This design was run with modified .lib files in place of the original ASAP7 PDK's. Gate delays, capacitances and power were changed (see the excerpt below), so these are not the results of the original ASAP7. The PDK's .lef, .gds and wire RC files are unchanged.

### config.mk
export PLATFORM = asap7
export DESIGN_NAME = ex_stage
export DESIGN_NICKNAME = d
export VERILOG_FILES = /design/src/rtl/ex_stage.sv
export SDC_FILE = /design/constraint.sdc
export NUM_CORES = 1
export LEC_CHECK = 0
export BC_NLDM_LIB_FILES = /design/modified/asap7sc7p5t_AO_RVT_FF_nldm_211120.lib /design/modified/asap7sc7p5t_INVBUF_RVT_FF_nldm_220122.lib /design/modified/asap7sc7p5t_OA_RVT_FF_nldm_211120.lib /design/modified/asap7sc7p5t_SIMPLE_RVT_FF_nldm_211120.lib /design/modified/asap7sc7p5t_SEQ_RVT_FF_nldm_220123.lib
export BUFFER_PORTS_ARGS = -buffer_cell BUFx4_ASAP7_75t_R
export CAP_MARGIN = 20
export CORE_MARGIN = 1
export CORE_UTILIZATION = 62
export CORNER = BC
export DETAILED_ROUTE_END_ITERATION = 12
export GPL_TIMING_DRIVEN = 0
export PLACE_DENSITY = 0.88
export SYNTH_ARGS = -nofsm -noshare
export SYNTH_HDL_FRONTEND = slang
export SYNTH_SLANG_ARGS = --single-unit
### constraint.sdc
# times in ps, capacitances in fF
create_clock -name clk -period 785 [get_ports clk]
set_input_delay 78.5 -clock clk [delete_from_list [all_inputs] [get_ports clk]]
set_output_delay 78.5 -clock clk [all_outputs]
set_load 3 [all_outputs]
### src/rtl/ex_stage.sv
// Execute stage: operand forwarding, single-cycle ALU, 32-cycle shift-add multiplier
// and the EX/MEM pipeline register.
module ex_stage #(
    parameter int MUL_CYCLES = 32
) (
    input  logic        clk,
    input  logic        rst_n,
    input  logic [1:0]  ALUOp_EX,
    input  logic        RegDst_EX,
    input  logic        ALUSrc_EX,
    input  logic        MemRead_EX,
    input  logic        MemWrite_EX,
    input  logic        MemtoReg_EX,
    input  logic        RegWrite_EX,
    input  logic [31:0] regReadData1_EX,
    input  logic [31:0] regReadData2_EX,
    input  logic [31:0] signExtend_EX,
    input  logic [4:0]  Rt_EX,
    input  logic [4:0]  Rd_EX,
    input  logic [1:0]  ForwardA,
    input  logic [1:0]  ForwardB,
    input  logic [31:0] writeData_WB,
    output logic [31:0] ALUResult_MEM,
    output logic [31:0] storeData_MEM,
    output logic [4:0]  writeReg_MEM,
    output logic        MemRead_MEM,
    output logic        MemWrite_MEM,
    output logic        MemtoReg_MEM,
    output logic        RegWrite_MEM,
    output logic        mulBusy
);

    typedef enum logic {IDLE, BUSY} state_t;

    localparam logic [4:0] LAST_CNT = 5'(MUL_CYCLES - 1);

    state_t      state_q, state_d;
    logic [4:0]  cnt_q, cnt_d;
    logic [31:0] acc_q, acc_d;
    logic [31:0] mcand_q, mcand_d;
    logic [31:0] mplier_q, mplier_d;

    logic [31:0] opA, fwdB, opB, aluResult, mulTerm, aluRes_d;
    logic [5:0]  funct;
    logic        isMul, busyRaw, bubble, mulDone;

    function automatic logic [31:0] fwdSel(input logic [1:0]  sel,
                                           input logic [31:0] rf,
                                           input logic [31:0] mem,
                                           input logic [31:0] wb);
        case (sel)
            2'b10:   return mem;
            2'b01:   return wb;
            default: return rf;
        endcase
    endfunction

    assign opA   = fwdSel(ForwardA, regReadData1_EX, ALUResult_MEM, writeData_WB);
    assign fwdB  = fwdSel(ForwardB, regReadData2_EX, ALUResult_MEM, writeData_WB);
    assign opB   = ALUSrc_EX ? signExtend_EX : fwdB;
    assign funct = signExtend_EX[5:0];
    assign isMul = (ALUOp_EX == 2'b10) && (funct == 6'h18) && RegWrite_EX;

    // Single-cycle ALU; funct 0x18 is handled by the multiplier, not here
    always_comb begin
        aluResult = '0;
        case (ALUOp_EX)
            2'b00: aluResult = opA + opB;
            2'b01: aluResult = opA - opB;
            2'b11: aluResult = {31'd0, $signed(opA) < $signed(opB)};
            default: begin
                case (funct)
                    6'h20:   aluResult = opA + opB;
                    6'h22:   aluResult = opA - opB;
                    6'h24:   aluResult = opA & opB;
                    6'h25:   aluResult = opA | opB;
                    6'h2A:   aluResult = {31'd0, $signed(opA) < $signed(opB)};
                    default: aluResult = '0;
                endcase
            end
        endcase
    end

    assign mulTerm = mplier_q[cnt_q] ? (mcand_q << cnt_q) : 32'd0;

    always_comb begin
        state_d  = state_q;
        cnt_d    = cnt_q;
        acc_d    = acc_q;
        mcand_d  = mcand_q;
        mplier_d = mplier_q;
        busyRaw  = 1'b0;
        bubble   = 1'b0;
        mulDone  = 1'b0;
        case (state_q)
            IDLE: begin
                if (isMul) begin
                    busyRaw  = 1'b1;
                    bubble   = 1'b1;
                    mcand_d  = opA;
                    mplier_d = opB;
                    acc_d    = '0;
                    cnt_d    = '0;
                    state_d  = BUSY;
                end
            end
            default: begin
                acc_d = acc_q + mulTerm;
                cnt_d = cnt_q + 5'd1;
                if (cnt_q == LAST_CNT) begin
                    // Upstream advances on this edge, so the mul is not seen again
                    mulDone = 1'b1;
                    cnt_d   = '0;
                    state_d = IDLE;
                end else begin
                    busyRaw = 1'b1;
                    bubble  = 1'b1;
                end
            end
        endcase
    end

    assign aluRes_d = mulDone ? (acc_q + mulTerm) : aluResult;
    assign mulBusy  = rst_n & busyRaw;

    always_ff @(posedge clk or negedge rst_n) begin
        if (!rst_n) begin
            state_q       <= IDLE;
            cnt_q         <= '0;
            acc_q         <= '0;
            mcand_q       <= '0;
            mplier_q      <= '0;
            ALUResult_MEM <= '0;
            storeData_MEM <= '0;
            writeReg_MEM  <= '0;
            MemRead_MEM   <= 1'b0;
            MemWrite_MEM  <= 1'b0;
            MemtoReg_MEM  <= 1'b0;
            RegWrite_MEM  <= 1'b0;
        end else begin
            state_q       <= state_d;
            cnt_q         <= cnt_d;
            acc_q         <= acc_d;
            mcand_q       <= mcand_d;
            mplier_q      <= mplier_d;
            ALUResult_MEM <= aluRes_d;
            storeData_MEM <= fwdB;
            writeReg_MEM  <= RegDst_EX ? Rd_EX : Rt_EX;
            MemRead_MEM   <= bubble ? 1'b0 : MemRead_EX;
            MemWrite_MEM  <= bubble ? 1'b0 : MemWrite_EX;
            MemtoReg_MEM  <= bubble ? 1'b0 : MemtoReg_EX;
            RegWrite_MEM  <= bubble ? 1'b0 : RegWrite_EX;
        end
    end

endmodule

### asap7_excerpts/config.mk
# Some lines of asap7/config.mk
# The design's config.mk overrides what is set with ?=.
export DONT_USE_CELLS          = *x1p*_ASAP7* *xp*_ASAP7*
export DONT_USE_CELLS          += SDF* ICG*
export IO_PLACER_H             ?= M4
export IO_PLACER_V             ?= M5
export PLACE_DENSITY ?= 0.60
export MIN_ROUTING_LAYER       ?= M2
export MIN_CLK_ROUTING_LAYER   ?= M4
export MAX_ROUTING_LAYER       ?= M7
### asap7_excerpts/tech.lef
# Some lines of asap7/lef/asap7_tech_1x_201209.lef
LAYER M1
  TYPE ROUTING ;
  DIRECTION VERTICAL ;
  PITCH 0.036 ;
  WIDTH 0.018 ;
END M1
LAYER M2
  TYPE ROUTING ;
  DIRECTION HORIZONTAL ;
  WIDTH 0.018 ;
  PITCH 0.045 0.036 ;
END M2
LAYER M3
  TYPE ROUTING ;
  DIRECTION VERTICAL ;
  PITCH 0.036 ;
  WIDTH 0.018 ;
END M3
LAYER M4
  TYPE ROUTING ;
  DIRECTION HORIZONTAL ;
  PITCH 0.048 ;
  WIDTH 0.024 ;
END M4
LAYER M5
  TYPE ROUTING ;
  DIRECTION VERTICAL ;
  PITCH 0.048 ;
  WIDTH 0.024 ;
END M5
LAYER M6
  TYPE ROUTING ;
  DIRECTION HORIZONTAL ;
  PITCH 0.064 ;
  WIDTH 0.032 ;
END M6
LAYER M7
  TYPE ROUTING ;
  DIRECTION VERTICAL ;
  PITCH 0.064 ;
  WIDTH 0.032 ;
  TYPE ROUTING ;
  DIRECTION VERTICAL ;
END M7
# Some lines of asap7/lef/asap7sc7p5t_28_R_1x_220121a.lef
SITE asap7sc7p5t
  CLASS CORE ;
  SIZE 0.054 BY 0.270 ;
END asap7sc7p5t
### asap7_excerpts/setRC.tcl
# Some lines of asap7/setRC.tcl
# Resistance in kohm and capacitance in fF, per um of wire. Final timing uses extracted values instead.
set_layer_rc -layer M2 -resistance 4.62311E-02 -capacitance 1.84542E-01
set_layer_rc -layer M3 -resistance 3.63251E-02 -capacitance 1.53955E-01
set_layer_rc -layer M4 -resistance 2.03083E-02 -capacitance 1.89434E-01
set_layer_rc -layer M5 -resistance 1.93005E-02 -capacitance 1.71593E-01
set_layer_rc -layer M6 -resistance 1.18619E-02 -capacitance 1.76146E-01
set_layer_rc -layer M7 -resistance 1.25311E-02 -capacitance 1.47030E-01
set_wire_rc -signal -resistance 3.23151E-02 -capacitance 1.73323E-01
set_wire_rc -clock -resistance 5.13971E-02 -capacitance 1.44549E-01
### asap7_excerpts/modified/cells.lib
/* Modified .lib (not the original ASAP7 values) */
/* An excerpt, not the whole library; the values are the modified ones that the flow read. It holds,
   for a selection of cell families, the type with the most total area after synthesis of the first
   run. Some cells of the worst setup path after layout of the first run are included. Delay tables
   are given for some arcs of that path, cut to the rows and columns near its slews and loads.
   Further tables are examples, with their first few index points only. All files have the units and
   conditions of the first. Other cells, attributes and tables are omitted. */
/* /design/modified/asap7sc7p5t_AO_RVT_FF_nldm_211120.lib (modified) */
library (asap7sc7p5t_AO_RVT_FF_nldm_211120) {
  delay_model : table_lookup;
  capacitive_load_unit (1,ff);
  leakage_power_unit : "1pW";
  time_unit : "1ps";
  voltage_unit : "1V";
  nom_voltage : 0.77;
  lu_table_template (delay_template_7x7_x1) {
    variable_1 : input_net_transition;
    variable_2 : total_output_net_capacitance;
  }
  power_lut_template (power_template_7x7_x1) {
    variable_1 : input_transition_time;
    variable_2 : total_output_net_capacitance;
  }
  cell (AO21x1_ASAP7_75t_R) {
    area : 0.08748;
    leakage_power () {
      value : 42.6479;
    }
    pin (Y) {
      direction : output;
      function : "(A1 * A2) + (B)";
      timing () {
        related_pin : "A1";
        timing_sense : positive_unate;
        timing_type : combinational;
        cell_rise (delay_template_7x7_x1) {
          index_1 ("5, 10, 20");
          index_2 ("0.72, 1.44");
          values ( \
            "12.3055, 14.5756", \
            "13.1817, 15.4555", \
            "14.6324, 16.9478" \
          );
        }
      }
      internal_power () {
        related_pin : "B";
        when : "(!A1 * !A2)";
        rise_power (power_template_7x7_x1) {
          index_1 ("5, 10");
          index_2 ("0.72, 1.44, 2.88");
          values ( \
            "0.0884397, 0.0926003, 0.0962085", \
            "0.0841932, 0.0876168, 0.0913514" \
          );
        }
      }
    }
    pin (A1) {
      direction : input;
      capacitance : 0.620008;
    }
    pin (A2) {
      direction : input;
      capacitance : 0.634173;
    }
    pin (B) {
      direction : input;
      capacitance : 0.634463;
    }
  }
}
/* /design/modified/asap7sc7p5t_INVBUF_RVT_FF_nldm_220122.lib (modified) */
library (asap7sc7p5t_INVBUF_RVT_FF_nldm_211120) {
  lu_table_template (delay_template_7x7_x1) {
    variable_1 : input_net_transition;
    variable_2 : total_output_net_capacitance;
  }
  cell (BUFx2_ASAP7_75t_R) {
    area : 0.0729;
    leakage_power () {
      value : 54.7965;
    }
    pin (Y) {
      direction : output;
      function : "A";
      timing () {
        related_pin : "A";
        timing_sense : positive_unate;
        timing_type : combinational;
        cell_fall (delay_template_7x7_x1) {
          index_1 ("10, 20, 40, 80");
          index_2 ("5.76, 11.52");
          values ( \
            "22.2932, 29.6495", \
            "25.6184, 32.93", \
            "30.9323, 38.3399", \
            "38.2595, 45.8722" \
          );
        }
      }
    }
    pin (A) {
      direction : input;
      capacitance : 0.69245;
    }
  }
  cell (BUFx4f_ASAP7_75t_R) {
    area : 0.11664;
    pin (Y) {
      direction : output;
      function : "A";
      timing () {
        related_pin : "A";
        timing_sense : positive_unate;
        timing_type : combinational;
        cell_fall (delay_template_7x7_x1) {
          index_1 ("10, 20, 40, 80");
          index_2 ("11.52, 23.04");
          values ( \
            "21.6933, 29.0859", \
            "24.9068, 32.2561", \
            "30.0193, 37.5236", \
            "37.1753, 44.736" \
          );
        }
      }
    }
    pin (A) {
      direction : input;
      capacitance : 1.30794;
    }
  }
  cell (INVx1_ASAP7_75t_R) {
    area : 0.04374;
    leakage_power () {
      value : 27.3976;
    }
    pin (Y) {
      direction : output;
      function : "!A";
      timing () {
        related_pin : "A";
        timing_sense : negative_unate;
        timing_type : combinational;
        cell_rise (delay_template_7x7_x1) {
          index_1 ("5, 10, 20");
          index_2 ("0.72, 1.44, 2.88");
          values ( \
            "5.35398, 7.38976, 11.3761", \
            "6.87759, 9.12331, 13.0917", \
            "9.03379, 12.0168, 16.7173" \
          );
        }
      }
    }
    pin (A) {
      direction : input;
      capacitance : 0.758925;
    }
  }
}
/* /design/modified/asap7sc7p5t_OA_RVT_FF_nldm_211120.lib (modified) */
library (asap7sc7p5t_OA_RVT_FF_nldm_211120) {
  lu_table_template (delay_template_7x7_x1) {
    variable_1 : input_net_transition;
    variable_2 : total_output_net_capacitance;
  }
  cell (OA211x2_ASAP7_75t_R) {
    area : 0.11664;
    leakage_power () {
      value : 49.4415;
    }
    pin (Y) {
      direction : output;
      function : "(A1 * B * C) + (A2 * B * C)";
      timing () {
        related_pin : "A1";
        timing_sense : positive_unate;
        timing_type : combinational;
        cell_rise (delay_template_7x7_x1) {
          index_1 ("5, 10");
          index_2 ("1.44, 2.88, 5.76");
          values ( \
            "15.8744, 18.2397, 22.1462", \
            "17.0385, 19.3253, 23.2507" \
          );
        }
      }
    }
    pin (A1) {
      direction : input;
      capacitance : 0.579048;
    }
    pin (A2) {
      direction : input;
      capacitance : 0.610348;
    }
    pin (B) {
      direction : input;
      capacitance : 0.467608;
    }
    pin (C) {
      direction : input;
      capacitance : 0.478569;
    }
  }
}
/* /design/modified/asap7sc7p5t_SIMPLE_RVT_FF_nldm_211120.lib (modified) */
library (asap7sc7p5t_SIMPLE_RVT_FF_nldm_250407) {
  lu_table_template (delay_template_7x7) {
    variable_1 : input_net_transition;
    variable_2 : total_output_net_capacitance;
  }
  power_lut_template (power_template_7x7) {
    variable_1 : input_transition_time;
    variable_2 : total_output_net_capacitance;
  }
  cell (AND2x2_ASAP7_75t_R) {
    area : 0.08748;
    cell_leakage_power : 71.2838;
    leakage_power () {
      value : 71.2838;
    }
    pin (Y) {
      direction : output;
      function : "(A * B)";
      internal_power () {
        related_pin : "B";
        rise_power (power_template_7x7) {
          index_1 ("5, 10");
          index_2 ("1.44, 2.88, 5.76");
          values ( \
            "0.32916, 0.340152, 0.350732", \
            "0.324183, 0.333791, 0.345441" \
          );
        }
      }
    }
    pin (A) {
      direction : input;
      capacitance : 0.599459;
    }
    pin (B) {
      direction : input;
      capacitance : 0.611632;
    }
  }
  cell (AND3x1_ASAP7_75t_R) {
    area : 0.08748;
    pin (Y) {
      direction : output;
      function : "(A * B * C)";
      timing () {
        related_pin : "B";
        timing_sense : positive_unate;
        timing_type : combinational;
        cell_fall (delay_template_7x7) {
          index_1 ("20, 40");
          index_2 ("0.72, 1.44");
          values ( \
            "12.8895, 14.5689", \
            "16.0015, 17.7428" \
          );
        }
      }
    }
    pin (A) {
      direction : input;
      capacitance : 0.692521;
    }
    pin (B) {
      direction : input;
      capacitance : 0.649194;
    }
    pin (C) {
      direction : input;
      capacitance : 0.684142;
    }
  }
  cell (MAJx2_ASAP7_75t_R) {
    area : 0.13122;
    cell_leakage_power : 88.6966;
    leakage_power () {
      value : 88.6966;
    }
    pin (Y) {
      direction : output;
      function : "(A * B) + (A * C) + (B * C)";
      timing () {
        related_pin : "A";
        timing_sense : positive_unate;
        timing_type : combinational;
        cell_rise (delay_template_7x7) {
          index_1 ("5, 10, 20");
          index_2 ("1.44, 2.88");
          values ( \
            "18.4204, 21.2703", \
            "20.0213, 22.8668", \
            "23.1882, 26.0252" \
          );
        }
      }
    }
    pin (A) {
      direction : input;
      capacitance : 0.653488;
    }
    pin (B) {
      direction : input;
      capacitance : 1.23819;
    }
    pin (C) {
      direction : input;
      capacitance : 1.06629;
    }
  }
  cell (NAND2x1_ASAP7_75t_R) {
    area : 0.08748;
    cell_leakage_power : 37.2416;
    leakage_power () {
      value : 37.2416;
    }
    pin (Y) {
      direction : output;
      function : "(!A) + (!B)";
      timing () {
        related_pin : "A";
        timing_sense : negative_unate;
        timing_type : combinational;
        cell_rise (delay_template_7x7) {
          index_1 ("5, 10");
          index_2 ("0.72, 1.44, 2.88");
          values ( \
            "5.42846, 6.83004, 9.55451", \
            "6.57579, 7.98574, 10.7288" \
          );
        }
      }
    }
    pin (A) {
      direction : input;
      capacitance : 1.13293;
    }
    pin (B) {
      direction : input;
      capacitance : 1.13458;
    }
  }
  cell (NOR2x1_ASAP7_75t_R) {
    area : 0.08748;
    cell_leakage_power : 40.3682;
    leakage_power () {
      value : 40.3682;
    }
    pin (Y) {
      direction : output;
      function : "(!A * !B)";
      timing () {
        related_pin : "A";
        timing_sense : negative_unate;
        timing_type : combinational;
        cell_rise (delay_template_7x7) {
          index_1 ("5, 10, 20");
          index_2 ("0.72, 1.44, 2.88");
          values ( \
            "4.94239, 6.31843, 9.00979", \
            "5.83015, 7.25011, 9.95494", \
            "6.97387, 8.66686, 11.6724" \
          );
        }
      }
    }
    pin (A) {
      direction : input;
      capacitance : 1.19838;
    }
    pin (B) {
      direction : input;
      capacitance : 1.21461;
    }
  }
  cell (OR2x2_ASAP7_75t_R) {
    area : 0.08748;
    pin (Y) {
      direction : output;
      function : "(A) + (B)";
      timing () {
        related_pin : "B";
        timing_sense : positive_unate;
        timing_type : combinational;
        cell_fall (delay_template_7x7) {
          index_1 ("10, 20");
          index_2 ("1.44, 2.88, 5.76, 11.52");
          values ( \
            "16.6528, 18.9573, 22.8109, 29.5959", \
            "19.5002, 21.7918, 25.6543, 32.4529" \
          );
        }
      }
    }
    pin (A) {
      direction : input;
      capacitance : 0.57986;
    }
    pin (B) {
      direction : input;
      capacitance : 0.577762;
    }
  }
  cell (OR3x1_ASAP7_75t_R) {
    area : 0.08748;
    cell_leakage_power : 41.4998;
    leakage_power () {
      value : 41.4998;
    }
    pin (Y) {
      direction : output;
      function : "(A) + (B) + (C)";
      timing () {
        related_pin : "A";
        timing_sense : positive_unate;
        timing_type : combinational;
        cell_fall (delay_template_7x7) {
          index_1 ("10, 20, 40");
          index_2 ("0.72, 1.44");
          values ( \
            "18.0768, 20.4783", \
            "20.7543, 23.1538", \
            "24.9412, 27.4221" \
          );
        }
      }
    }
    pin (A) {
      direction : input;
      capacitance : 0.660232;
    }
    pin (B) {
      direction : input;
      capacitance : 0.619319;
    }
    pin (C) {
      direction : input;
      capacitance : 0.652731;
    }
  }
  cell (TIEHIx1_ASAP7_75t_R) {
    area : 0.04374;
    cell_leakage_power : 0.536205;
    leakage_power () {
      value : 0.536205;
    }
    pin (H) {
      direction : output;
      function : "1";
    }
  }
  cell (XNOR2x2_ASAP7_75t_R) {
    area : 0.16038;
    cell_leakage_power : 86.4444;
    leakage_power () {
      value : 86.4444;
    }
    pin (Y) {
      direction : output;
      function : "(A * B) + (!A * !B)";
      timing () {
        related_pin : "A";
        timing_sense : non_unate;
        timing_type : combinational;
        cell_rise (delay_template_7x7) {
          index_1 ("5, 10, 20");
          index_2 ("1.44, 2.88, 5.76");
          values ( \
            "19.9059, 22.0826, 25.9906", \
            "21.0151, 23.197, 27.101", \
            "22.9564, 25.1355, 29.0496" \
          );
        }
      }
    }
    pin (A) {
      direction : input;
      capacitance : 1.23375;
    }
    pin (B) {
      direction : input;
      capacitance : 1.15635;
    }
  }
}
/* /design/modified/asap7sc7p5t_SEQ_RVT_FF_nldm_220123.lib (modified) */
library (asap7sc7p5t_SEQ_RVT_FF_nldm_220123) {
  lu_table_template (delay_template_7x7) {
    variable_1 : input_net_transition;
    variable_2 : total_output_net_capacitance;
  }
  power_lut_template (passive_power_template_7x1) {
    variable_1 : input_transition_time;
  }
  cell (DFFASRHQNx1_ASAP7_75t_R) {
    area : 0.37908;
    leakage_power () {
      value : 93.4288;
    }
    pin (QN) {
      direction : output;
      function : "IQN";
      timing () {
        related_pin : "CLK";
        timing_sense : non_unate;
        timing_type : rising_edge;
        cell_fall (delay_template_7x7) {
          index_1 ("10, 20, 40");
          index_2 ("5.76, 11.52");
          values ( \
            "49.2362, 62.4411", \
            "51.6205, 64.8231", \
            "55.1441, 68.3548" \
          );
        }
      }
    }
    pin (CLK) {
      direction : input;
      capacitance : 0.477994;
      internal_power () {
        when : "(!D * !RESETN * !SETN * !QN)";
        rise_power (passive_power_template_7x1) {
          index_1 ("5, 10");
          values ( \
            "0.16725, 0.16483" \
          );
        }
      }
    }
    pin (D) {
      direction : input;
      capacitance : 0.592258;
    }
    pin (RESETN) {
      direction : input;
      capacitance : 0.762764;
    }
    pin (SETN) {
      direction : input;
      capacitance : 1.10624;
    }
    ff (IQN,IQNN) {
      clear : "!SETN";
      clocked_on : "CLK";
      next_state : "!D";
      preset : "!RESETN";
    }
  }
}
(results with the modified .lib)
Use of the excerpt's cells after synthesis of the first run.
Instances and area: DFFASRHQNx1 (count 175, total area 66.339 um^2); AND2x2 (count 276, total area 24.144 um^2); AO21x1 (count 252, total area 22.045 um^2); NAND2x1 (count 213, total area 18.633 um^2); XNOR2x2 (count 107, total area 17.161 um^2); OA211x2 (count 134, total area 15.630 um^2); NOR2x1 (count 142, total area 12.422 um^2); INVx1 (count 255, total area 11.154 um^2); MAJx2 (count 77, total area 10.104 um^2); BUFx2 (count 136, total area 9.914 um^2); OR3x1 (count 81, total area 7.086 um^2); OR2x2 (count 65, total area 5.686 um^2); AND3x1 (count 60, total area 5.249 um^2); BUFx4f (count 5, total area 0.583 um^2); TIEHIx1 (count 1, total area 0.044 um^2); types not in the excerpt (35) (count 663, total area 88.049 um^2); all cells (count 2642, total area 314.243 um^2).

Worst setup path after layout of the first run, arc by arc. Loads are pin plus wire capacitance. Wire resistance can move a delay away from a plain table lookup.

Path type: register to output. Clock arrival at the launching flip-flop: 70.4 ps.

Arc by arc: DFFASRHQNx1 (arc CLK to QN, edge in and out rise to fall, input wire delay 0.0 ps, input transition 13.7 ps, fanout 7, output load 6.36 fF, arc delay 51.2 ps, arrival at the output 121.6 ps); BUFx4f (arc A to Y, edge in and out fall to fall, input wire delay 0.7 ps, input transition 38.1 ps, fanout 10, output load 11.58 fF, arc delay 28.3 ps, arrival at the output 150.6 ps); BUFx6f (arc A to Y, edge in and out fall to fall, input wire delay 1.1 ps, input transition 21.7 ps, fanout 10, output load 10.93 fF, arc delay 21.0 ps, arrival at the output 172.8 ps); BUFx3 (arc A to Y, edge in and out fall to fall, input wire delay 1.9 ps, input transition 16.2 ps, fanout 10, output load 7.90 fF, arc delay 22.5 ps, arrival at the output 197.2 ps); BUFx2 (arc A to Y, edge in and out fall to fall, input wire delay 1.7 ps, input transition 19.2 ps, fanout 10, output load 9.14 fF, arc delay 29.3 ps, arrival at the output 228.1 ps); OR3x1 (arc A to Y, edge in and out fall to fall, input wire delay 0.5 ps, input transition 28.7 ps, fanout 2, output load 1.41 fF, arc delay 24.9 ps, arrival at the output 253.5 ps); OR2x2 (arc B to Y, edge in and out fall to fall, input wire delay 0.1 ps, input transition 11.7 ps, fanout 4, output load 4.83 fF, arc delay 21.6 ps, arrival at the output 275.1 ps); OR3x1 (arc C to Y, edge in and out fall to fall, input wire delay 0.8 ps, input transition 17.2 ps, fanout 2, output load 2.22 fF, arc delay 24.9 ps, arrival at the output 300.9 ps); BUFx2 (arc A to Y, edge in and out fall to fall, input wire delay 0.4 ps, input transition 16.1 ps, fanout 10, output load 9.46 fF, arc delay 27.5 ps, arrival at the output 328.8 ps); BUFx2 (arc A to Y, edge in and out fall to fall, input wire delay 3.7 ps, input transition 32.5 ps, fanout 10, output load 11.27 fF, arc delay 33.8 ps, arrival at the output 366.4 ps); AND3x1 (arc B to Y, edge in and out fall to fall, input wire delay 5.0 ps, input transition 39.1 ps, fanout 1, output load 0.91 fF, arc delay 16.3 ps, arrival at the output 387.7 ps); BUFx4 (arc A to Y, edge in and out fall to fall, input wire delay 0.1 ps, input transition 8.5 ps, fanout 1, output load 3.12 fF, arc delay 21.3 ps, arrival at the output 409.1 ps).

Data arrival time: 409.4 ps. Required time: 706.5 ps. Slack: 297.1 ps.

(results with the modified .lib)
==> results of run 1 <==
[placed cells by master, fill, tap and decap left out, drive strengths merged, types with 10 or more instances in the layout]
| cell | Yosys | final |
|---|---|---|
| OR3 | 81 | 81 |
| OA21 | 152 | 152 |
| OAI22 | 14 | 14 |
| AND4 | 28 | 28 |
| TIEHI | 1 | 175 |
| AO221 | 29 | 29 |
| OR2 | 65 | 65 |
| NOR3 | 10 | 10 |
| AO21 | 252 | 252 |
| NAND3 | 11 | 11 |
| AOI221 | 11 | 11 |
| INV | 260 | 271 |
| XOR2 | 26 | 26 |
| AO222 | 13 | 13 |
| OA31 | 29 | 29 |
| AND2 | 277 | 277 |
| AOI211 | 25 | 25 |
| XNOR2 | 112 | 112 |
| OR4 | 11 | 11 |
| DFFASRHQN | 175 | 175 |
| MAJ | 77 | 77 |
| AO32 | 27 | 27 |
| AOI21 | 73 | 73 |
| AO22 | 32 | 32 |
| AO211 | 13 | 13 |
| OAI21 | 78 | 78 |
| AOI22 | 17 | 17 |
| NAND2 | 213 | 213 |
| BUF | 157 | 402 |
| AND3 | 60 | 60 |
| NOR2 | 143 | 143 |
| OA211 | 134 | 134 |
[path summary, 6_finish.rpt]
path	endpoint	slack [ps]	cells past startpoint
max	mulBusy	297	11
min reg2reg	mplier_q[21]$_DFFE_PN0P_	36	1
min in group asynchronous	MemtoReg_MEM$_DFF_PN0_	22	1
max in group asynchronous	storeData_MEM[9]$_DFF_PN0_	641	2
min	writeReg_MEM[4]$_DFF_PN0_	21	2
max reg2reg	ALUResult_MEM[24]$_DFF_PN0_	344	19
[through the flow]
step	worst slack (ps)	total power, W	util [%]	instances	hold slack (ps)
finish	297	0.00293	71.0	3240	21.4
global placement	281	0.00257	69.4	3206	33.6
global route	287	0.00301	71.0	3240	17.3
CTS	304	0.00290	71.0	3240	16.7
detailed placement	276	0.00260	69.6	3208	35.1
floorplan	340	0.00226	-	2816	32.3
[sequential cells by signal (all words and copies together) (netlist names)]
register       count
ALUResult_MEM     32
MemRead_MEM        1
cnt_q              5
RegWrite_MEM       1
MemtoReg_MEM       1
acc_q             32
mcand_q           32
state_q            1
MemWrite_MEM       1
writeReg_MEM       5
storeData_MEM     32
mplier_q          32
[Yosys cell counts (all sizes together) (4+ instances only)]
library cell	count	area [um2]
AO31	8	1.87
OR3	81	7.09
AO222	13	2.27
AO211	13	3.03
XOR2	26	4.17
AND2	277	24.3
FA	4	0.816
NAND2	213	18.6
AND5	6	0.700
NOR2	143	12.6
AND3	60	5.25
DFFASRHQN	175	66.3
AOI22	17	2.48
AO22	32	4.20
AOI211	25	4.37
AO32	27	3.16
AO221	29	4.23
OR4	11	1.12
XNOR2	112	18.0
NOR3	10	1.60
OA211	134	15.6
AOI21	73	8.51
OR5	7	0.816
OAI21	78	9.10
OA31	29	6.34
OA21	152	15.5
MAJ	77	10.1
NAND3	11	1.76
AOI221	11	2.25
OR2	65	5.69
OA22	4	0.583
OAI22	14	2.04
AND4	28	2.86
INV	260	11.5
AO21	252	22.0
BUF	157	12.1
[report_power, final]
group          internal (W)  total, W  leakage, nW  switching [W]
registers          0.000192  0.000271         10.2      0.0000792
clock network      0.000119  0.000290         4.46       0.000171
logic              0.000969   0.00237          120        0.00140
total               0.00128   0.00293          134        0.00165
[per-layer routing]
metal	routed length, um	part of all wire [%]
M7	9	0.097
M6	12	0.13
M5	490	5.3
M4	1440	16
M3	4570	49
M2	2750	30
[cells by family after synthesis]
| kind of cell | synth area share [%] |
|---|---|
| DFF | 21.1 |
| buffers and inverters | 7.49 |
| adders and majority gates | 3.48 |
| xor gates and xnor gates | 7.07 |
| and+or+nand+nor | 26.2 |
| other | 0.0139 |
| AOI/OAI and AO/OA | 34.6 |
[final cells by class]
cell class	instances	area share, %
Buffer	157	3.38
Clock buffer	19	1.63
Clock inverter	13	0.453
Inverter	260	3.20
Multi-Input combinational cell	2049	62.7
Sequential cell	175	18.5
Tap cell	166	1.35
Tie cell	175	2.14
Timing Repair Buffer	226	6.57
==> PnR_summary.wiki, run 1 <==
{| class="wikitable"
! Metric !! Value
|-
| Critical register-to-register path startpoint || cnt_q[0]$_DFFE_PN0P_
|-
| Number of buffers between clock root and the deepest sink || 2
|-
| Share of the clock period used by the worst path || slightly above 60%
|-
| Status || finished clean
|-
| Number of antenna repair diodes || 0
|-
| H-tree lvl count || 4
|-
| Detailed-route wire length per cell || around 2.9 um
|-
| Worst Path Buf+Inv || 7
|-
| Data required time at the worst endpoint || about 710 ps
|-
| Number of distinct library cell variants in the gate-level netlist after synthesis || 50
|-
| Cell chain of the critical path || BUFx4f -> BUFx6f -> BUFx3 -> BUFx2 -> OR3x1 -> OR2x2 -> OR3x1 -> BUFx2 -> BUFx2 -> AND3x1 -> BUFx4
|-
| Count of final hold-check violations || 0
|-
| Final Slew Violations || 0
|-
| Vias per cell || ~8.5
|-
| Crit end category || output port
|-
| Grt M2 use || approximately two fifths
|-
| Number of standard-cell rows in the floorplan || 83
|-
| Yosys Warn Count || 1
|-
| Count of input and output buffers || roughly 220
|-
| Critical path arrival || 409 ps
|-
| Total area of sequential cells || approximately 66 um2
|-
| Final instance area || approximately 360 um2
|-
| Syn Inst Count || approximately 2600
|-
| Final critical path time including I/O delays and setup || approximately 490 ps
|-
| Worst stage delay on the critical path || slightly above 50 ps
|-
| Cell repeated most along the worst path || BUFx2
|-
| Die Outline Area || 601 um2
|-
| M4 Use GR || about 5.7%
|-
| Upper clock frequency limit || 2050 MHz
|-
| Largest vdd supply drop || approximately 3.7 mV
|-
| Initial Util || a little over three fifths
|-
| Total Routed Length || 9260 um
|-
| Path category of the worst min-delay check || primary input to flop
|-
| Total Routing Usage GR || 18.1%
|-
| Busiest metal layer after global routing || M2
|-
| Number of remaining DRC errors || 0
|-
| Total placed instance area || around 350 um2
|-
| Launching element type of the critical path || flop
|-
| Total negative slack || 0 ps
|-
| Area used by multi-input combinational logic || 224 um2
|-
| Worst slew margin || about 45%
|-
| M3 Track Usage GR || approximately 38%
|-
| Layout cell share with drive strength beyond 1 || 43.4%
|-
| Residual antenna-violating net count after detailed routing || 0
|-
| Number of fill cells in the layout || approximately 2500
|-
| Number of buffers created by CTS || 17
|-
| Worst setup path start || cnt_q[0]$_DFFE_PN0P_
|-
| Global-route wire length before repair || between 10000 and 15000 um
|-
| Worst Min Path Start || Rt_EX[4]
|-
| Hold-fix buffers at CTS || 0
|-
| Worst path top cell family by delay || buffers and inverters
|-
| Leakage Power || roughly 130 nW
|-
| Critical path class || flop to output port
|-
| Pwr/cell area || ~8000 nW/um2
|-
| Sequential share of the synthesized area || between 20% and 30%
|-
| CTS Root Buffer Type || BUFx8
|-
| Setup repair bufs after CTS || 0
|-
| Relative area change from synthesis to final layout || 13.8%
|-
| Crit Path Max Fanout || 10
|-
| Starting DRC count in detailed routing || 622
|-
| Number of cells upsized or downsized after cts || 0
|-
| Final worst clock skew || 8.98 ps
|-
| Die Ht || 24.5 um
|-
| Via count of the first global-routing pass || around 25000
|-
| Setup repair after global routing missed its margin || no
|-
| Synthesized flop and latch total || ~180
|-
| Synthesized area || 314 um2
|-
| Routability-driven placement congestion ratio || 0.658
|-
| Half-perimeter wire length after detailed placement || about 7700 um
|-
| Clock tree from TritonCTS || built
|-
| Placeable Area || 503 um2
|-
| Highest-delay cell along the critical path || DFFASRHQNx1
|-
| Number of max-cap violations || 0
|-
| Post-synthesis area per instance || about 0.12 um2
|-
| Number of detailed-routing iterations run before antenna repair || 4
|-
| Clock transition time at the flip-flop clock pins of the worst setup and hold paths || approximately 16 ps
|-
| Sinks on Clock Net || 175
|-
| Final #Nets || between 3000 and 4000
|-
| Dominant synthesized flop cell || DFFASRHQNx1
|-
| Die Span X || about 25 um
|-
| Total number of vias || 27695
|-
| I/O pin cnt || between 200 and 250
|-
| Grt ovf || 0
|-
| Worst-margin pin slew || between 150 and 200 ps
|-
| Largest net degree at the start of global routing || 73
|-
| # setup viols final || 0
|-
| Async SR Flop Fraction || 100%
|-
| Source-to-sink clock delay at the later pin of the worst-skew pair || around 74 ps
|}
(Power assumes the default switching activity.)
==> run 2, diff against run 1 <==
==> constraint.sdc (replaced) <==
# times in ps, capacitances in fF
create_clock -name clk -period 505 [get_ports clk]
set_input_delay 50.5 -clock clk [delete_from_list [all_inputs] [get_ports clk]]
set_output_delay 50.5 -clock clk [all_outputs]
set_load 3 [all_outputs]
(results with the modified .lib)
==> run 2 against run 1 <==
Effect of this change:
- utilization rose by 0.22 points
- combinational power rose by 55%
- hold slack got worse by 17 ps
- clock skew fell by 0.11 ps
- cell count rose by 0.46%
- global-route usage rose by 0.087 points
- sequential share of layout area fell by 0.057 points
- non-clock buffer count rose by 15
- clock-buffer cell count did not move
- critical path depth did not move
- highest routed layer unchanged
==> PnR_summary.wiki, run 2 (synthesized netlist as in run 1, its figures left out) <==
{| class="wikitable"
! Metric !! Value
|-
| M3 routed WL || 4630 um
|-
| Crit Path Max Fanout || 10
|-
| Setup repair after global routing missed its margin || no
|-
| Residual antenna-violating net count after detailed routing || 0
|-
| Data required time at the worst endpoint || between 400 and 500 ps
|-
| Clk pwr share || roughly a tenth
|-
| Layout cell share with drive strength beyond 1 || between 40% and 50%
|-
| Die Span X || approximately 25 um
|-
| Global-route wire length before repair || roughly 14000 um
|-
| Number of standard-cell rows in the floorplan || 83
|-
| Sw Share || 56.3%
|-
| Number of cells upsized or downsized after cts || 0
|-
| Number of detailed-routing iterations run before antenna repair || 5
|-
| Critical path class || flop to output port
|-
| Cell-internal power || 0.00199 W
|-
| Critical path arrival || approximately 410 ps
|-
| I/O pin cnt || roughly 230
|-
| Worst slew margin || 45.8%
|-
| # setup viols final || 0
|-
| Detailed-route wire length per cell || about 2.9 um
|-
| Total number of vias || 27878
|-
| M2 wire length || 2740 um
|-
| Path depth of the worst reg2reg path || 19
|-
| Vias per cell || approximately 8.6
|-
| Largest net degree at the start of global routing || 73
|-
| CTS Root Buffer Type || BUFx8
|-
| Post-route worst hold slack || approximately 4.1 ps
|-
| Initial Util || a little over three fifths
|-
| Portion of total power attributed to sequential cells || about a tenth
|-
| Count of input and output buffers || around 220
|-
| H-tree lvl count || 4
|-
| Source-to-sink clock delay at the later pin of the worst-skew pair || around 75 ps
|-
| Leakage Power || 135 nW
|-
| Power share of the combinational group || slightly above 80%
|-
| Final critical path time including I/O delays and setup || about 460 ps
|-
| Largest vdd supply drop || slightly below 6 mV
|-
| Final worst clock skew || 8.87 ps
|-
| Count of final hold-check violations || 0
|-
| Placeable Area || slightly above 500 um2
|-
| Via count of the first global-routing pass || 24806
|-
| Routability-driven placement congestion ratio || between 0.6 and 0.7
|-
| Clock transition time at the flip-flop clock pins of the worst setup and hold paths || ~14 ps
|-
| Total Routed Length || a little over 9000 um
|-
| Half-perimeter wire length after detailed placement || 7710 um
|-
| Die Ht || between 20 and 25 um
|-
| Die Outline Area || roughly 600 um2
|-
| Worst-margin pin slew || roughly 170 ps
|-
| Worst hold path stage count || 4
|-
| Final #Nets || 3232
|-
| Starting DRC count in detailed routing || 720
|-
| Relative area change from synthesis to final layout || 14.2%
|-
| Number of buffers between clock root and the deepest sink || 2
|-
| Status || finished clean
|-
| Highest-count cells in the layout ignoring fill and taps || AND2x2 (276), INVx1 (255), AO21x1 (252), BUFx4 (224), NAND2x1 (213)
|-
| Pwr/cell area || 12700 nW/um2
|-
| Crit end category || output port
|-
| Grt ovf || 0
|-
| Number of buffers created by CTS || 17
|-
| Total Routing Usage GR || 18.2%
|-
| Share of the clock period used by the worst path || about 92%
|-
| Launching element type of the critical path || flop
|-
| Clock tree from TritonCTS || built
|-
| Upper clock frequency limit || between 2000 and 2500 MHz
|-
| Total negative slack || 0 ps
|-
| Sinks on Clock Net || between 150 and 200
|-
| Final Slew Violations || 0
|-
| Number of max-cap violations || 0
|-
| Path category of the worst min-delay check || primary input to flop
|-
| Number of antenna repair diodes || 0
|-
| Most common library cell in the layout ignoring fill and taps || AND2x2
|-
| Net switching power figure || around 0.0026 W
|-
| M4 routed WL || 1440 um
|-
| Number of remaining DRC errors || 0
|}
[run 2: critical path, cell delays in order, from the launching register on]
cell and delay [ps]:
DFFASRHQNx1 51, BUFx4f 29, BUFx6f 21, BUFx3 23
BUFx2 30, OR3x1 25, OR2x2 21, OR3x1 25
BUFx2 28, BUFx2 34, AND3x1 16, BUFx4 21
[run 2: what timing repair did]
| item | 4_1_cts | 5_1_grt |
|---|---|---|
| setup buffers | 0 | 0 |
| hold endpoints to repair | 19 | 0 |
| hold buffers | 15 | 0 |
[run 2: per-layer routing]
layer	track usage (%)	share of wire, %
M3	38.1	50
M2	38.4	29
M5	6.37	5.2
M7	0.194	0.12
M6	0.0103	0.16
M4	5.74	15
[run 2: final cells by class]
| type | count | area, um2 |
|---|---|---|
| Clock buffer | 19 | 5.82 |
| Inverter | 260 | 11.5 |
| Clock inverter | 13 | 1.62 |
| Fill cell | 2526 | 145 |
| Timing Repair Buffer | 241 | 24.6 |
| Buffer | 157 | 12.1 |
| Tie cell | 175 | 7.65 |
| Tap cell | 166 | 4.84 |
| Multi-Input combinational cell | 2049 | 224 |
| Sequential cell | 175 | 66.3 |
[run 2: power groups by stage]
stage,registers [W],logic [W],clock network [W]
after floorplan,0.000398,0.00311,0
after global placement,0.000421,0.00357,0
after detailed placement,0.000421,0.00362,0
after CTS,0.000418,0.00364,0.000450
after global routing,0.000426,0.00380,0.000467
final,0.000421,0.00368,0.000451
[run 2: worst paths after layout]
| path | start | to | slack, ps |
|---|---|---|---|
| max reg2reg | cnt_q[0]$_DFFE_PN0P_ | ALUResult_MEM[24]$_DFF_PN0_ | 64 |
| max | cnt_q[0]$_DFFE_PN0P_ | mulBusy | 43 |
| min | regReadData2_EX[0] | storeData_MEM[0]$_DFF_PN0_ | 4 |
| max in group asynchronous | rst_n | storeData_MEM[6]$_DFF_PN0_ | 375 |
| min reg2reg | mplier_q[21]$_DFFE_PN0P_ | mplier_q[21]$_DFFE_PN0P_ | 35 |
| min in group asynchronous | rst_n | MemWrite_MEM$_DFF_PN0_ | 9 |
[run 2: stage by stage]
step	setup WS [ps]	cell area (um2)	utilization, %	power, W	cells
after floorplan	87.7	322	-	0.00351	2816
after global placement	29.0	350	69.4	0.00399	3206
after detailed placement	24.3	350	69.6	0.00404	3208
after CTS	52.5	359	71.3	0.00450	3255
after global routing	34.8	359	71.3	0.00469	3255
final	42.8	359	71.3	0.00455	3255
==> run 3, diff against run 2 <==
--- a/config.mk
+++ b/config.mk
@@ -13,7 +13,7 @@
 export CORNER = BC
 export DETAILED_ROUTE_END_ITERATION = 12
 export GPL_TIMING_DRIVEN = 0
-export PLACE_DENSITY = 0.88
+export PLACE_DENSITY = 0.84
 export SYNTH_ARGS = -nofsm -noshare
 export SYNTH_HDL_FRONTEND = slang
 export SYNTH_SLANG_ARGS = --single-unit
(results with the modified .lib)
==> run 3 against run 2 <==
Effect of this change:
- global-route usage grew 0.068 points
- die area is the same
- via count grew 0.91%
- maximum frequency shrank 0.92%
- register-to-register slack is essentially flat
- routed wire length grew 0.59%
- sequential cell count is the same
- final area is essentially flat
- critical endpoint unchanged
- critical path depth is the same
==> PnR_summary.wiki, run 3 (synthesized netlist as in run 1, its figures left out) <==
{| class="wikitable"
! Metric !! Value
|-
| Register-to-register setup slack || 64 ps
|-
| Worst Min Path Start || regReadData2_EX[6]
|-
| Number of remaining DRC errors || 0
|-
| Hold EP || storeData_MEM[6]$_DFF_PN0_
|-
| Final #Nets || approximately 3200
|-
| Critical register-to-register path startpoint || cnt_q[0]$_DFFE_PN0P_
|-
| Via count of the first global-routing pass || about 25000
|-
| Source-to-sink clock delay at the later pin of the worst-skew pair || 74 ps
|-
| Number of detailed-routing iterations run before antenna repair || 4
|-
| Placeable Area || 503 um2
|-
| Most common library cell in the layout ignoring fill and taps || AND2x2
|-
| Layout cell share with drive strength beyond 1 || 43.6%
|-
| Data required time at the worst endpoint || between 400 and 500 ps
|-
| I/O pin cnt || 226
|-
| Minimum setup slack in the final design || around 38 ps
|-
| Share of the clock period used by the worst path || between 90 and 100%
|-
| Highest-delay cell along the critical path || DFFASRHQNx1
|-
| Pwr/cell area || about 13000 nW/um2
|-
| Relative area change from synthesis to final layout || 14.2%
|-
| Sinks on Clock Net || around 180
|-
| Number of cells upsized or downsized after cts || 0
|-
| Crit Path Max Fanout || 10
|-
| Initial Util || between 60% and 70%
|-
| Total number of vias || 28133
|-
| Total negative slack || 0 ps
|-
| Vias per cell || just under 9
|-
| Post-route total power || 0.00458 W
|-
| Highest-count cells in the layout ignoring fill and taps || AND2x2 (276), INVx1 (255), AO21x1 (252), BUFx4 (224), NAND2x1 (213)
|-
| Number of max-cap violations || 0
|-
| Status || finished clean
|-
| Worst setup timing slack at the placement stage || 23.9 ps
|-
| Half-perimeter wire length after detailed placement || between 7000 and 8000 um
|-
| Largest net degree at the start of global routing || 67
|-
| Largest vdd supply drop || roughly 5.0 mV
|-
| Critical path class || flop to output port
|-
| Final critical path time including I/O delays and setup || 467 ps
|-
| Path category of the worst min-delay check || primary input to flop
|-
| Clock tree from TritonCTS || built
|-
| Cell chain of the critical path || BUFx4f -> BUFx6f -> BUFx3 -> BUFx2 -> OR3x1 -> OR2x2 -> OR3x1 -> BUFx2 -> BUFx2 -> AND3x1 -> BUFx4
|-
| # setup viols final || 0
|-
| Total placed instance area || 350 um2
|-
| Clock transition time at the flip-flop clock pins of the worst setup and hold paths || ~13 ps
|-
| Upper clock frequency limit || approximately 2100 MHz
|-
| Worst stage delay on the critical path || between 50 and 60 ps
|-
| Worst slew margin || between 40% and 50%
|-
| Final worst clock skew || 6.99 ps
|-
| Total Routing Usage GR || a little under a fifth
|-
| Launching element type of the critical path || flop
|-
| Worst hold path stage count || 4
|-
| Routability-driven placement congestion ratio || approximately 0.65
|-
| Grt ovf || 0
|-
| Total Routed Length || approximately 9400 um
|-
| Count of final hold-check violations || 0
|-
| Crit end category || output port
|-
| H-tree lvl count || 4
|-
| CTS Root Buffer Type || BUFx8
|-
| Die Ht || between 20 and 25 um
|-
| Count of input and output buffers || 224
|-
| Setup repair after global routing missed its margin || no
|-
| Worst-margin pin slew || 188 ps
|-
| Number of buffers created by CTS || 17
|-
| Final Slew Violations || 0
|-
| Die Outline Area || roughly 600 um2
|-
| Global-route wire length before repair || between 10000 and 15000 um
|-
| Cell repeated most along the worst path || BUFx2
|-
| Path depth of the worst reg2reg path || 19
|-
| Number of antenna repair diodes || 0
|-
| Starting DRC count in detailed routing || around 670
|-
| Number of standard-cell rows in the floorplan || between 80 and 90
|-
| Detailed-route wire length per cell || a little under 3 um
|-
| Endpoint of the worst-slack reg-to-reg timing path || ALUResult_MEM[24]$_DFF_PN0_
|-
| Die Span X || 24.5 um
|-
| Number of buffers between clock root and the deepest sink || 2
|-
| Leakage Power || ~140 nW
|-
| Residual antenna-violating net count after detailed routing || 0
|-
| Final instance area || 359 um2
|-
| Critical path arrival || about 420 ps
|}
run 3: changes by cell type in the layout (fill, tap and decap cells not counted), sizes merged:
cell | before | now
INV | 271 | 269
BUF | 417 | 416
CKINVDC | 2 | 0
run 3: final cells by class:
class	instances	area, um2
clock buffers	22	7.13
repair buffers	237	24.3
fillers	2700	145
flip-flops and latches	175	66.3
multi-input cells	2049	224
clock inverters	9	0.758
plain buffers	157	12.1
inverters	260	11.5
well taps	166	4.84
tie cells	175	7.65
run 3: report_power, final:
group	switching, W	leakage [nW]	total [W]	internal (W)
Clock	0.000256	5.03	0.000479	0.000222
Sequential	0.000124	10.2	0.000423	0.000298
Combinational	0.00217	120	0.00368	0.00151
Total	0.00255	135	0.00458	0.00203
run 3: metal layers:
layer | track usage, % | vias up | wire length [um]
M1 | - | 9930 | -
M2 | 39.4 | 15103 | 2830
M3 | 38.2 | 2704 | 4650
M4 | 5.23 | 377 | 1410
M5 | 5.93 | 15 | 453
M6 | 0.0410 | 4 | 16
M7 | 0.286 | - | 17
run 3: metrics by stage:
| step | hold slack (ps) | instances | util [%] |
|---|---|---|---|
| final | 5.44 | 3250 | 71.3 |
| after global routing | 1.84 | 3250 | 71.3 |
| after CTS | 0.471 | 3250 | 71.3 |
| after detailed placement | 35.3 | 3208 | 69.6 |
| after global placement | 33.6 | 3206 | 69.4 |
| after floorplan | 32.3 | 2816 | - |
run 3: worst max-delay path by stage:
stage | startpoint | endpoint | cells past startpoint | slack [ps]
2_1_floorplan | ForwardB[0] | ALUResult_MEM[30]$_DFF_PN0_ | 19 | 88
3_3_place_gp | ALUSrc_EX | ALUResult_MEM[30]$_DFF_PN0_ | 20 | 28
3_5_place_dp | ForwardB[0] | ALUResult_MEM[30]$_DFF_PN0_ | 20 | 24
4_1_cts | cnt_q[0]$_DFFE_PN0P_ | mulBusy | 11 | 48
5_1_grt | cnt_q[0]$_DFFE_PN0P_ | mulBusy | 11 | 34
6_report | cnt_q[0]$_DFFE_PN0P_ | mulBusy | 11 | 38
run 3: worst max-delay path: cells and delay by family (launching register included):
kind	cells	cell delay [ps]
and+or+nand+nor	4	88
DFF	1	52
buffers and inverters	7	187
run 3: repair_timing:
| item | 4_1_cts | 5_1_grt |
|---|---|---|
| hold buffers | 11 | 0 |
| hold endpoints to repair | 12 | 0 |
| setup buffers | 0 | 0 |
